### config.mk
export PLATFORM = asap7
export DESIGN_NAME = maxpool_window_seq
export DESIGN_NICKNAME = d
export VERILOG_FILES = /design/src/rtl/maxpool_window_seq.sv
export SDC_FILE = /design/constraint.sdc
export NUM_CORES = 1
export LEC_CHECK = 0
export ABC_AREA = 1
export BUFFER_PORTS_ARGS = -buffer_cell BUFx4_ASAP7_75t_R
export CORE_ASPECT_RATIO = 0.9
export CORE_MARGIN = 1.2
export CORE_UTILIZATION = 45
export CORNER = TC
export DETAILED_ROUTE_END_ITERATION = 16
export GPL_TIMING_DRIVEN = 0
export PLACE_DENSITY_LB_ADDON = 0.15
export SLEW_MARGIN = 10
export SYNTH_ARGS = -nofsm -noshare
export SYNTH_HDL_FRONTEND = slang
export SYNTH_SLANG_ARGS = --single-unit
### constraint.sdc
# times in ps, capacitances in fF
create_clock -name clk -period 1620 [get_ports clk]
set_input_delay 0 -clock clk [delete_from_list [all_inputs] [get_ports clk]]
set_output_delay 0 -clock clk [all_outputs]
set_load 0.5 [all_outputs]
### src/rtl/maxpool_window_seq.sv
// maxpool_window_seq: stride-1 K x K "same"-padded max-pool sequencer for the SPPF stage.
// Define MAXPOOL_RELU_EN to clamp each window max at zero (fused ReLU); default passes negatives through.
module maxpool_window_seq #(
    parameter int DATA_WIDTH = 16,
    parameter int K          = 5,
    parameter int DIM_WIDTH  = 8,
    parameter int ADDR_WIDTH = 16
) (
    input  logic                  clk,
    input  logic                  rst_n,
    input  logic                  start,
    input  logic [DIM_WIDTH-1:0]  cfg_h,
    input  logic [DIM_WIDTH-1:0]  cfg_w,
    output logic                  busy,
    output logic                  done,
    output logic                  mem_rd_en,
    output logic [ADDR_WIDTH-1:0] mem_rd_addr,
    input  logic [DATA_WIDTH-1:0] mem_rd_data,
    output logic                  out_valid,
    input  logic                  out_ready,
    output logic [DATA_WIDTH-1:0] out_data,
    output logic [DIM_WIDTH-1:0]  out_row,
    output logic [DIM_WIDTH-1:0]  out_col
);
    localparam int TW = $clog2(K);
    localparam int SW = DIM_WIDTH + 2;
    localparam logic [TW-1:0] LAST = TW'(K - 1);
    localparam logic [SW-1:0] HALF = SW'(K / 2);
    localparam logic signed [DATA_WIDTH-1:0] MIN = {1'b1, {(DATA_WIDTH - 1){1'b0}}};

    typedef enum logic [2:0] {IDLE, FETCH, DRAIN, OUT, FIN} state_t;

    state_t state, state_nx;
    logic [DIM_WIDTH-1:0] h, w, row, col;
    logic [TW-1:0] tr, tc;
    logic signed [DATA_WIDTH-1:0] acc, tap_val, result;
    logic fold, fold_inb;
    logic [SW-1:0] tap_r, tap_c;
    logic inb, last_tap, col_last, row_last;
    logic [ADDR_WIDTH-1:0] addr;

    // tap coordinates carry two spare bits so that negative offsets show up as a set sign bit
    assign tap_r    = SW'(row) + SW'(tr) - HALF;
    assign tap_c    = SW'(col) + SW'(tc) - HALF;
    assign inb      = !tap_r[SW-1] && tap_r < SW'(h) && !tap_c[SW-1] && tap_c < SW'(w);
    assign addr     = ADDR_WIDTH'(tap_r[DIM_WIDTH-1:0]) * ADDR_WIDTH'(w) + ADDR_WIDTH'(tap_c[DIM_WIDTH-1:0]);
    assign last_tap = tr == LAST && tc == LAST;
    assign col_last = col == w - DIM_WIDTH'(1);
    assign row_last = row == h - DIM_WIDTH'(1);
    assign tap_val  = fold_inb ? $signed(mem_rd_data) : MIN;
`ifdef MAXPOOL_RELU_EN
    assign result   = acc[DATA_WIDTH-1] ? '0 : acc;
`else
    assign result   = acc;
`endif

    // state register
    always_ff @(posedge clk or negedge rst_n) begin
        if (!rst_n) state <= IDLE;
        else        state <= state_nx;
    end

    // next state plus the read and result-stream outputs, all forced to zero outside their states
    always_comb begin
        state_nx    = state;
        mem_rd_en   = state == FETCH && inb;
        mem_rd_addr = mem_rd_en ? addr : '0;
        out_valid   = state == OUT;
        out_data    = out_valid ? result : '0;
        out_row     = out_valid ? row : '0;
        out_col     = out_valid ? col : '0;
        case (state)
            IDLE:    if (start) state_nx = (cfg_h == '0 || cfg_w == '0) ? FIN : FETCH;
            FETCH:   if (last_tap) state_nx = DRAIN;
            DRAIN:   state_nx = OUT;
            OUT:     if (out_ready) state_nx = (row_last && col_last) ? FIN : FETCH;
            FIN:     state_nx = IDLE;
            default: state_nx = IDLE;
        endcase
    end

    // config capture, pixel/tap counters, one-cycle-late max fold, registered busy/done flags
    always_ff @(posedge clk or negedge rst_n) begin
        if (!rst_n) begin
            h        <= '0;
            w        <= '0;
            row      <= '0;
            col      <= '0;
            tr       <= '0;
            tc       <= '0;
            acc      <= MIN;
            fold     <= 1'b0;
            fold_inb <= 1'b0;
            busy     <= 1'b0;
            done     <= 1'b0;
        end else begin
            busy     <= state == FETCH || state == DRAIN || state == OUT;
            done     <= state == FIN;
            fold     <= state == FETCH;
            fold_inb <= mem_rd_en;
            if (state == IDLE && start) begin
                h   <= cfg_h;
                w   <= cfg_w;
                row <= '0;
                col <= '0;
            end
            if (state == FETCH) begin
                tc <= tc == LAST ? '0 : tc + TW'(1);
                if (tc == LAST) tr <= tr == LAST ? '0 : tr + TW'(1);
            end
            if (state == FETCH && tr == '0 && tc == '0) acc <= MIN;
            else if (fold && tap_val > acc)             acc <= tap_val;
            if (state == OUT && out_ready) begin
                col <= col_last ? '0 : col + DIM_WIDTH'(1);
                if (col_last) row <= row + DIM_WIDTH'(1);
            end
        end
    end
endmodule
==> results.toml, run 1 <==
[outcome]
status = "completed"

[global_route]
grtUsageTotal_pct = 9.129
grt_pass1_wl_um = 4184
grt_start_max_net_pins = 61
grt_pass1_vias = 8588
grt_overflow = 0

[place]
routabilityCongestion = 0.5651
dp_hpwl_um = 2075
portBuffers = 86

[min_path]
hold_class = "input pin to flip-flop"

[synth]
synth_top_area_cell = "DFFASRHQNx1"
synth_seq_cells = 61
yosys.area.top_type_share_pct = 19.44
yosysSeqAreaShare_pct = 19.44
synth_warnings = 1
async_reset_ff_share_pct = 100.0
synth_cells = 1033
synth.area.top_cells = "DFFASRHQNx1, NAND2x1, XOR2x2"
synth_most_common_cell = "INVx1"
ys_types = 40
synth_flop_cell = "DFFASRHQNx1"
synth_area_per_cell_um2 = 0.1151
synthTopCellsByCount = "INVx1, NAND2x1, NOR2x1, AND3x1, AND2x2"
syn_area_um2 = 118.9

[clock_network]
clk_latency_ps = 66
cts_made_buffers = 9
clockBufferDepth = 2
hold_buffers = 77
cts_tree = "done"
cts_root_buf = "BUFx4"
path_clk_slew_ps = 25
clock-sinks = 61
cts_max_level = 3
cts_setup_buffers = 0

[die]
die_w_um = 19.54
io_pins = 88
die_h_um = 17.82
core-area_um2 = 258.0
start_util_pct = 46.10
die_area_um2 = 348.2
rows = 56

[sta]
max_slew_margin_pct = 57.09
finalHoldViolCount = 0
fin_crit_ps = 945.3
timing.fmax_mhz = 1058
rsz0062_at_grt = "false"
fin_crit_sh_pct = 58.35
final-max-slew-violation-count = 0
worst_slew_pin_slew_ps = 137.3
finalSetupViolCount = 0
finClkSkew_ps = 5.391
fin_tns_setup_ps = 0

[critical_path]
cp_max_fo = 10
path_class = "flip-flop to primary output"
crit_required_ps = 1620
cp-start-kind = "flip-flop"
worstPathArrival_ps = 945
critPathCaptureType = "primary output"

[layout]
antenna_cells = 0
area_delta_synth_final_pct = 18.72
drive_gt1_share_pct = 35.11
fin_nets = 1348

[detailed_routing]
first_pass_iters = 4
vias_per_cell = 6.719
drc = 0
drt_iter0_drc = 137
wl_per_cell_um = 1.885
drt_wl_total_um = 2611
antenna_left = 0
num_vias = 9306

[run]
max_cap_violations = 0
## cells by family (layout without fill, tap and decap cells)
family / count (synthesis) / in the layout / share of synthesized area [%]
simple gates: 422 / 422 / 33.24
compound gates: 198 / 198 / 18.08
flops: 61 / 61 / 19.44
other cells: 1 / 61 / 0.03678
buf+inv: 222 / 402 / 10.29
xor+xnor: 81 / 81 / 10.92
fa+ha+maj: 48 / 48 / 7.993
## layout make-up
type	count	area, um2
clock inverter	5	0.5103
fill	1559	116.8
inverter	168	7.552
clock buffer	11	1.298
multi-input combinational	749	83.53
sequential	61	23.12
buffer	54	4.680
tap	112	3.266
tie	61	2.668
timing repair buffer	164	14.57
## layer usage
metal | wire [um] | track usage, % | vias to the layer above
M1 | - | - | 3582
M2 | 1069 | 22.20 | 5194
M3 | 1280 | 18.49 | 471
M4 | 208 | 2.054 | 59
M5 | 53 | 1.540 | 0
M6 | 0 | 0 | 0
M7 | 0 | 0 | -
## registers in the layout, summed over array words and instances, names as in the netlist, 3 cells and up
register / count
acc: 16
col: 8
h: 8
row: 8
state: 3
tc: 3
tr: 3
w: 8
## metrics by stage
step | setup WS (ps) | instance area, um2 | std cells | util [%] | hold slack [ps]
2_1_floorplan | 840.3 | 121.6 | 1093 | - | -26.67
3_3_place_gp | 750.4 | 133.6 | 1291 | 51.78 | 29.66
3_5_place_dp | 744.9 | 133.6 | 1291 | 51.78 | 30.59
4_1_cts | 667.5 | 141.1 | 1384 | 54.70 | 0.4405
5_1_grt | 619.4 | 141.2 | 1385 | 54.72 | 1.150
6_report | 674.7 | 141.2 | 1385 | 54.72 | 2.906
## critical path: stages (launching register included)
cell	delay (ps)
DFFASRHQNx1	64
BUFx6f	28
XOR2x2	41
NOR2x1	19
FAx1	41
INVx1	23
OR3x1	34
NAND2x1	15
BUFx2	35
NAND2x1	20
FAx1	70
FAx1	77
INVx1	20
FAx1	60
INVx1	20
NAND2x1	14
FAx1	39
FAx1	39
OR3x1	41
NAND2x1	18
INVx1	11
OR3x1	34
AO21x1	26
AOI21x1	19
INVx1	16
OAI21x1	10
AOI21x1	11
BUFx4	27
## cell usage in the layout, fill, tap and decap left out, types with 9 or more instances in the layout
cell type,instances
OA21x2,15
FAx1,44
NAND2x2,10
OR3x1,19
AO21x1,62
BUFx4,95
XNOR2x2,22
NOR2x2,12
NOR2x1,83
INVx1,159
NAND2x1,115
DFFASRHQNx1,61
OAI21x1,45
XOR2x2,59
BUFx2,118
AOI21x1,47
AO32x1,10
AND3x1,80
TIEHIx1,61
OAI22x1,11
NAND3x1,9
AND2x2,71
## final timing paths
check                                start              end  slack (ps)  cells past startpoint
hold / removal             mem_rd_data[14]          acc[14]           3                      5
hold reg to reg                    acc[15]          acc[15]          56                      1
setup reg to reg                     tc[1]         fold_inb        1110                     15
setup / recovery                    row[1]  mem_rd_addr[14]         675                     27
max in group asynchronous            rst_n             h[6]        1547                      6
min in group asynchronous            rst_n          acc[15]          12                      6
Power of run 1 is left out: the tool's default activity adds up to more than one toggle a clock period on the data nets, which glitch-free logic cannot reach.
==> run 2: changes to the inputs <==
==> constraint.sdc (replaced) <==
# times in ps, capacitances in fF
create_clock -name clk -period 800 [get_ports clk]
set_input_delay 0 -clock clk [delete_from_list [all_inputs] [get_ports clk]]
set_output_delay 0 -clock clk [all_outputs]
set_load 0.5 [all_outputs]
==> results.toml, run 2 (synthesized netlist as in run 1, its figures left out) <==
[sta]
finalSetupViolCount = 8
layout_setup_ws_ps = -80.80
rsz0062_at_grt = "true"
max_slew_margin_pct = 52.91
timing.fmax_mhz = 1135
fin_crit_ps = 880.8
finClkSkew_ps = 5.551
fin_crit_sh_pct = 110.1
finalHoldViolCount = 0
final-max-slew-violation-count = 0
worst_slew_pin_slew_ps = 150.7

[detailed_routing]
num_vias = 9491
wl_m4_um = 208
first_pass_iters = 4
wl_per_cell_um = 1.869
drc = 0
vias_per_cell = 6.637
wl_m3_um = 1322
drt_wl_total_um = 2673
m2Wirelength_um = 1090
antenna_left = 0
drt_iter0_drc = 151

[layout]
layout_common_cells = "INVx1, BUFx2, NAND2x1"
stdcell_area_um2 = 146.1
area_delta_synth_final_pct = 22.83
antenna_cells = 0
drive_gt1_share_pct = 38.16
multiInputGateArea_um2 = 83.88
regArea_um2 = 23.12
num-fill-cells = 1543
fin_nets = 1393
regMostFlops = "acc"
final_common_cell = "INVx1"
largest_reg_flops = 16

[critical_path]
cp_max_fo = 9
crit_required_ps = 800
max_stage_delay_ps = 63
slowest_stage = "DFFASRHQNx1"
worstPathArrival_ps = 881
critPathCaptureType = "primary output"
cp-start-kind = "flip-flop"
path_class = "flip-flop to primary output"

[place]
portBuffers = 86
place_area_um2 = 133.6
post-place-ws_ps = -75.13
dp_hpwl_um = 2075
routabilityCongestion = 0.5651

[outcome]
violations = "setup timing"
status = "finished with violations"

[die]
die_h_um = 17.82
rows = 56
start_util_pct = 46.10
core-area_um2 = 258.0
io_pins = 88
die_w_um = 19.54
die_area_um2 = 348.2

[global_route]
grtUsageTotal_pct = 9.276
grt_start_max_net_pins = 61
grt_overflow = 0
grt_pass1_vias = 8757
grt_pass1_wl_um = 4249

[clock_network]
clockBufferDepth = 2
cts_root_buf = "BUFx4"
cts_max_level = 3
clk_latency_ps = 66
clock-sinks = 61
cts_tree = "done"
cts_made_buffers = 9
path_clk_slew_ps = 25

[run]
max_cap_violations = 0

[min_path]
hold_class = "input pin to flip-flop"
==> run 2: changes by cell type in the layout (fill, tap and decap cells not counted), moves of 4 or more <==
| cell | previous run | this run |
|---|---|---|
| BUFx6f | 6 | 15 |
| INVx1 | 159 | 154 |
| BUFx4 | 95 | 86 |
| INVx2 | 6 | 11 |
| BUFx3 | 5 | 50 |
| NOR2x2 | 12 | 16 |
| NOR2x1 | 83 | 79 |
==> run 2: what timing repair did <==
| action | CTS | global route |
|---|---|---|
| endpoints found under the hold margin | 102 | 1 |
| setup endpoints to repair | 11 | 11 |
| hold buffers | 77 | 1 |
| cloned | 0 | 1 |
| setup buffers | 26 | 21 |
| pin swaps | 34 | 41 |
==> run 2: worst max-delay path: cells and delay by family (launching register included) <==
family	cells	cell delay [ps]
simple gates	7	177
xor+xnor	4	149
buf+inv	9	167
compound gates	5	85
fa+ha+maj	4	169
flops	1	63
==> run 2: cell type report <==
type / instances / area share, %
inverter: 168 / 5.220
clock buffer: 11 / 0.8883
tie: 61 / 1.827
timing repair buffer: 212 / 13.13
tap: 112 / 2.236
clock inverter: 5 / 0.3493
multi-input combinational: 749 / 57.42
buffer: 51 / 3.104
sequential: 61 / 15.83
==> run 2: layer usage <==
metal,vias to the layer above,track usage [%],share of wire [%]
M1,3672,-,-
M2,5319,22.45,41
M3,441,18.95,49
M4,59,2.020,7.8
M5,0,1.540,1.9
M6,0,0,0
M7,-,0,0
==> run 2: path summary, 6_finish.rpt <==
kind,to,cells past startpoint,from,slack (ps)
max,mem_rd_addr[14],29,tr[2],-81
max reg2reg,fold_inb,16,tc[2],320
max in group asynchronous,w[5],6,rst_n,723
min reg2reg,acc[15],1,acc[15],56
min in group asynchronous,acc[15],6,rst_n,13
min,acc[14],5,mem_rd_data[14],4
==> run 2: per-stage QoR <==
stage	std cells	hold slack, ps	setup TNS (ps)	util (%)
after CTS	1410	0.4405	-466.7	55.78
final	1430	3.617	-369.3	56.62
after global routing	1430	1.843	-694.8	56.62
after detailed placement	1291	30.59	-198.9	51.78
after floorplan	1093	-26.67	0	-
after global placement	1291	29.66	-180.6	51.78
Power of run 2 is left out for the same reason.
==> run 3: changes to the inputs <==
--- a/config.mk
+++ b/config.mk
@@ -6,7 +6,7 @@
 export NUM_CORES = 1
 export LEC_CHECK = 0
 export ABC_AREA = 1
-export BUFFER_PORTS_ARGS = -buffer_cell BUFx4_ASAP7_75t_R
+export BUFFER_PORTS_ARGS = -buffer_cell BUFx2_ASAP7_75t_R
 export CORE_ASPECT_RATIO = 0.9
 export CORE_MARGIN = 1.2
 export CORE_UTILIZATION = 45
==> constraint.sdc (replaced) <==
# times in ps, capacitances in fF
create_clock -name clk -period 800 [get_ports clk]
set_input_delay 160 -clock clk [delete_from_list [all_inputs] [get_ports clk]]
set_output_delay 160 -clock clk [all_outputs]
set_load 0.5 [all_outputs]
==> results.toml, run 3 (synthesized netlist as in run 1, its figures left out) <==
[outcome]
status = "finished with violations"
violations = "setup timing"

[sta]
hold_ws_ps = 56.39
worst_slew_pin_slew_ps = 119.3
finalHoldViolCount = 0
finalSetupViolCount = 12
timing.fmax_mhz = 958.2
layout_setup_ws_ps = -243.6
max_slew_margin_pct = 62.71
fin_crit_ps = 1044
fin_tns_setup_ps = -1987
rsz0062_at_grt = "true"
fin_crit_sh_pct = 130.4
final-max-slew-violation-count = 0
finClkSkew_ps = 5.715

[die]
die_h_um = 17.82
io_pins = 88
rows = 56
die_w_um = 19.54
core-area_um2 = 258.0
start_util_pct = 46.10
die_area_um2 = 348.2

[detailed_routing]
first_pass_iters = 4
drt_iter0_drc = 123
num_vias = 8993
antenna_left = 0
drt_wl_total_um = 2536
drc = 0
wl_per_cell_um = 1.881
vias_per_cell = 6.671

[clock_network]
clk_latency_ps = 67
clock-sinks = 61
hold_buffers = 0
path_clk_slew_ps = 25
cts_tree = "done"
cts_root_buf = "BUFx4"
cts_max_level = 3
cts_made_buffers = 9
clockBufferDepth = 2

[min_path]
hold_class = "flip-flop to flip-flop"
min_from = "acc[15]"
hold_depth = 1
hold_end = "acc[15]"

[layout]
regMostFlops = "acc"
final_common_cell = "INVx1"
finalNonFillerCells = 1348
num-fill-cells = 1554
largest_reg_flops = 16
antenna_cells = 0
layout_common_cells = "INVx1, NAND2x1, BUFx2"
drive_gt1_share_pct = 34.47
area_delta_synth_final_pct = 15.81
fin_nets = 1311

[critical_path]
reg2reg_from = "col[1]"
slowest_stage = "DFFASRHQNx1"
r2r-end = "fold_inb"
ff2ff_path_depth = 13
r2r_slack_ps = 328
worstSetupPathDepth = 28
worstPathArrival_ps = 884
max_stage_delay_ps = 95
cpLargestDelayFamily = "simple AND/OR/NAND/NOR gates"
path_buf_inv = 8
crit_required_ps = 640
crit_top_cell = "INVx1"
cp-start-kind = "flip-flop"
critPathCaptureType = "primary output"
cp_max_fo = 8
path_class = "flip-flop to primary output"

[place]
portBuffers = 86
dp_cells = 1293
dp_hpwl_um = 2064
routabilityCongestion = 0.5631

[global_route]
grtUsageTotal_pct = 8.931
grt_pass1_wl_um = 4077
grt_overflow = 0
grt_start_max_net_pins = 28
grt_pass1_vias = 8297

[run]
max_cap_violations = 0
-- run 3: through the flow --
step	util, %	setup WS (ps)	area, um2
2_1_floorplan	-	-135.5	121.7
3_3_place_gp	50.85	-214.4	131.2
3_5_place_dp	51.10	-220.5	131.8
4_1_cts	52.85	-270.0	136.4
5_1_grt	53.38	-280.6	137.7
6_report	53.38	-243.6	137.7
-- run 3: area by class of cell --
class | instances | area [um2] | area share [%]
tap | 112 | 3.266 | 2.371
buffer | 50 | 4.345 | 3.154
tie | 61 | 2.668 | 1.937
multi-input combinational | 749 | 84.11 | 61.07
inverter | 168 | 7.640 | 5.547
clock buffer | 10 | 1.123 | 0.8151
clock inverter | 6 | 0.5540 | 0.4022
sequential | 61 | 23.12 | 16.79
timing repair buffer | 131 | 10.91 | 7.918
-- run 3: what timing repair did --
action / in CTS / in global routing
pin swaps: 31 / 37
endpoints found under the setup margin: 13 / 13
resized for setup: 18 / 19
setup buffers: 27 / 17
-- run 3: worst max-delay path by stage --
stage	start	to	slack, ps
floorplan	row[1]	mem_rd_addr[14]	-136
global placement	tr[0]	mem_rd_addr[14]	-214
detailed placement	tr[0]	mem_rd_addr[14]	-220
CTS	tr[1]	mem_rd_addr[14]	-270
global route	tr[1]	mem_rd_addr[14]	-281
finish	row[3]	mem_rd_addr[14]	-244
-- run 3: metal layers --
layer | up-vias | global-route usage [%] | wire length [um]
M7 | - | 0 | 0
M4 | 62 | 1.987 | 200
M2 | 4981 | 21.84 | 1043
M5 | 0 | 1.633 | 56
M1 | 3509 | - | -
M6 | 0 | 0 | 0
M3 | 441 | 17.92 | 1235
Power of run 3 is left out for the same reason.
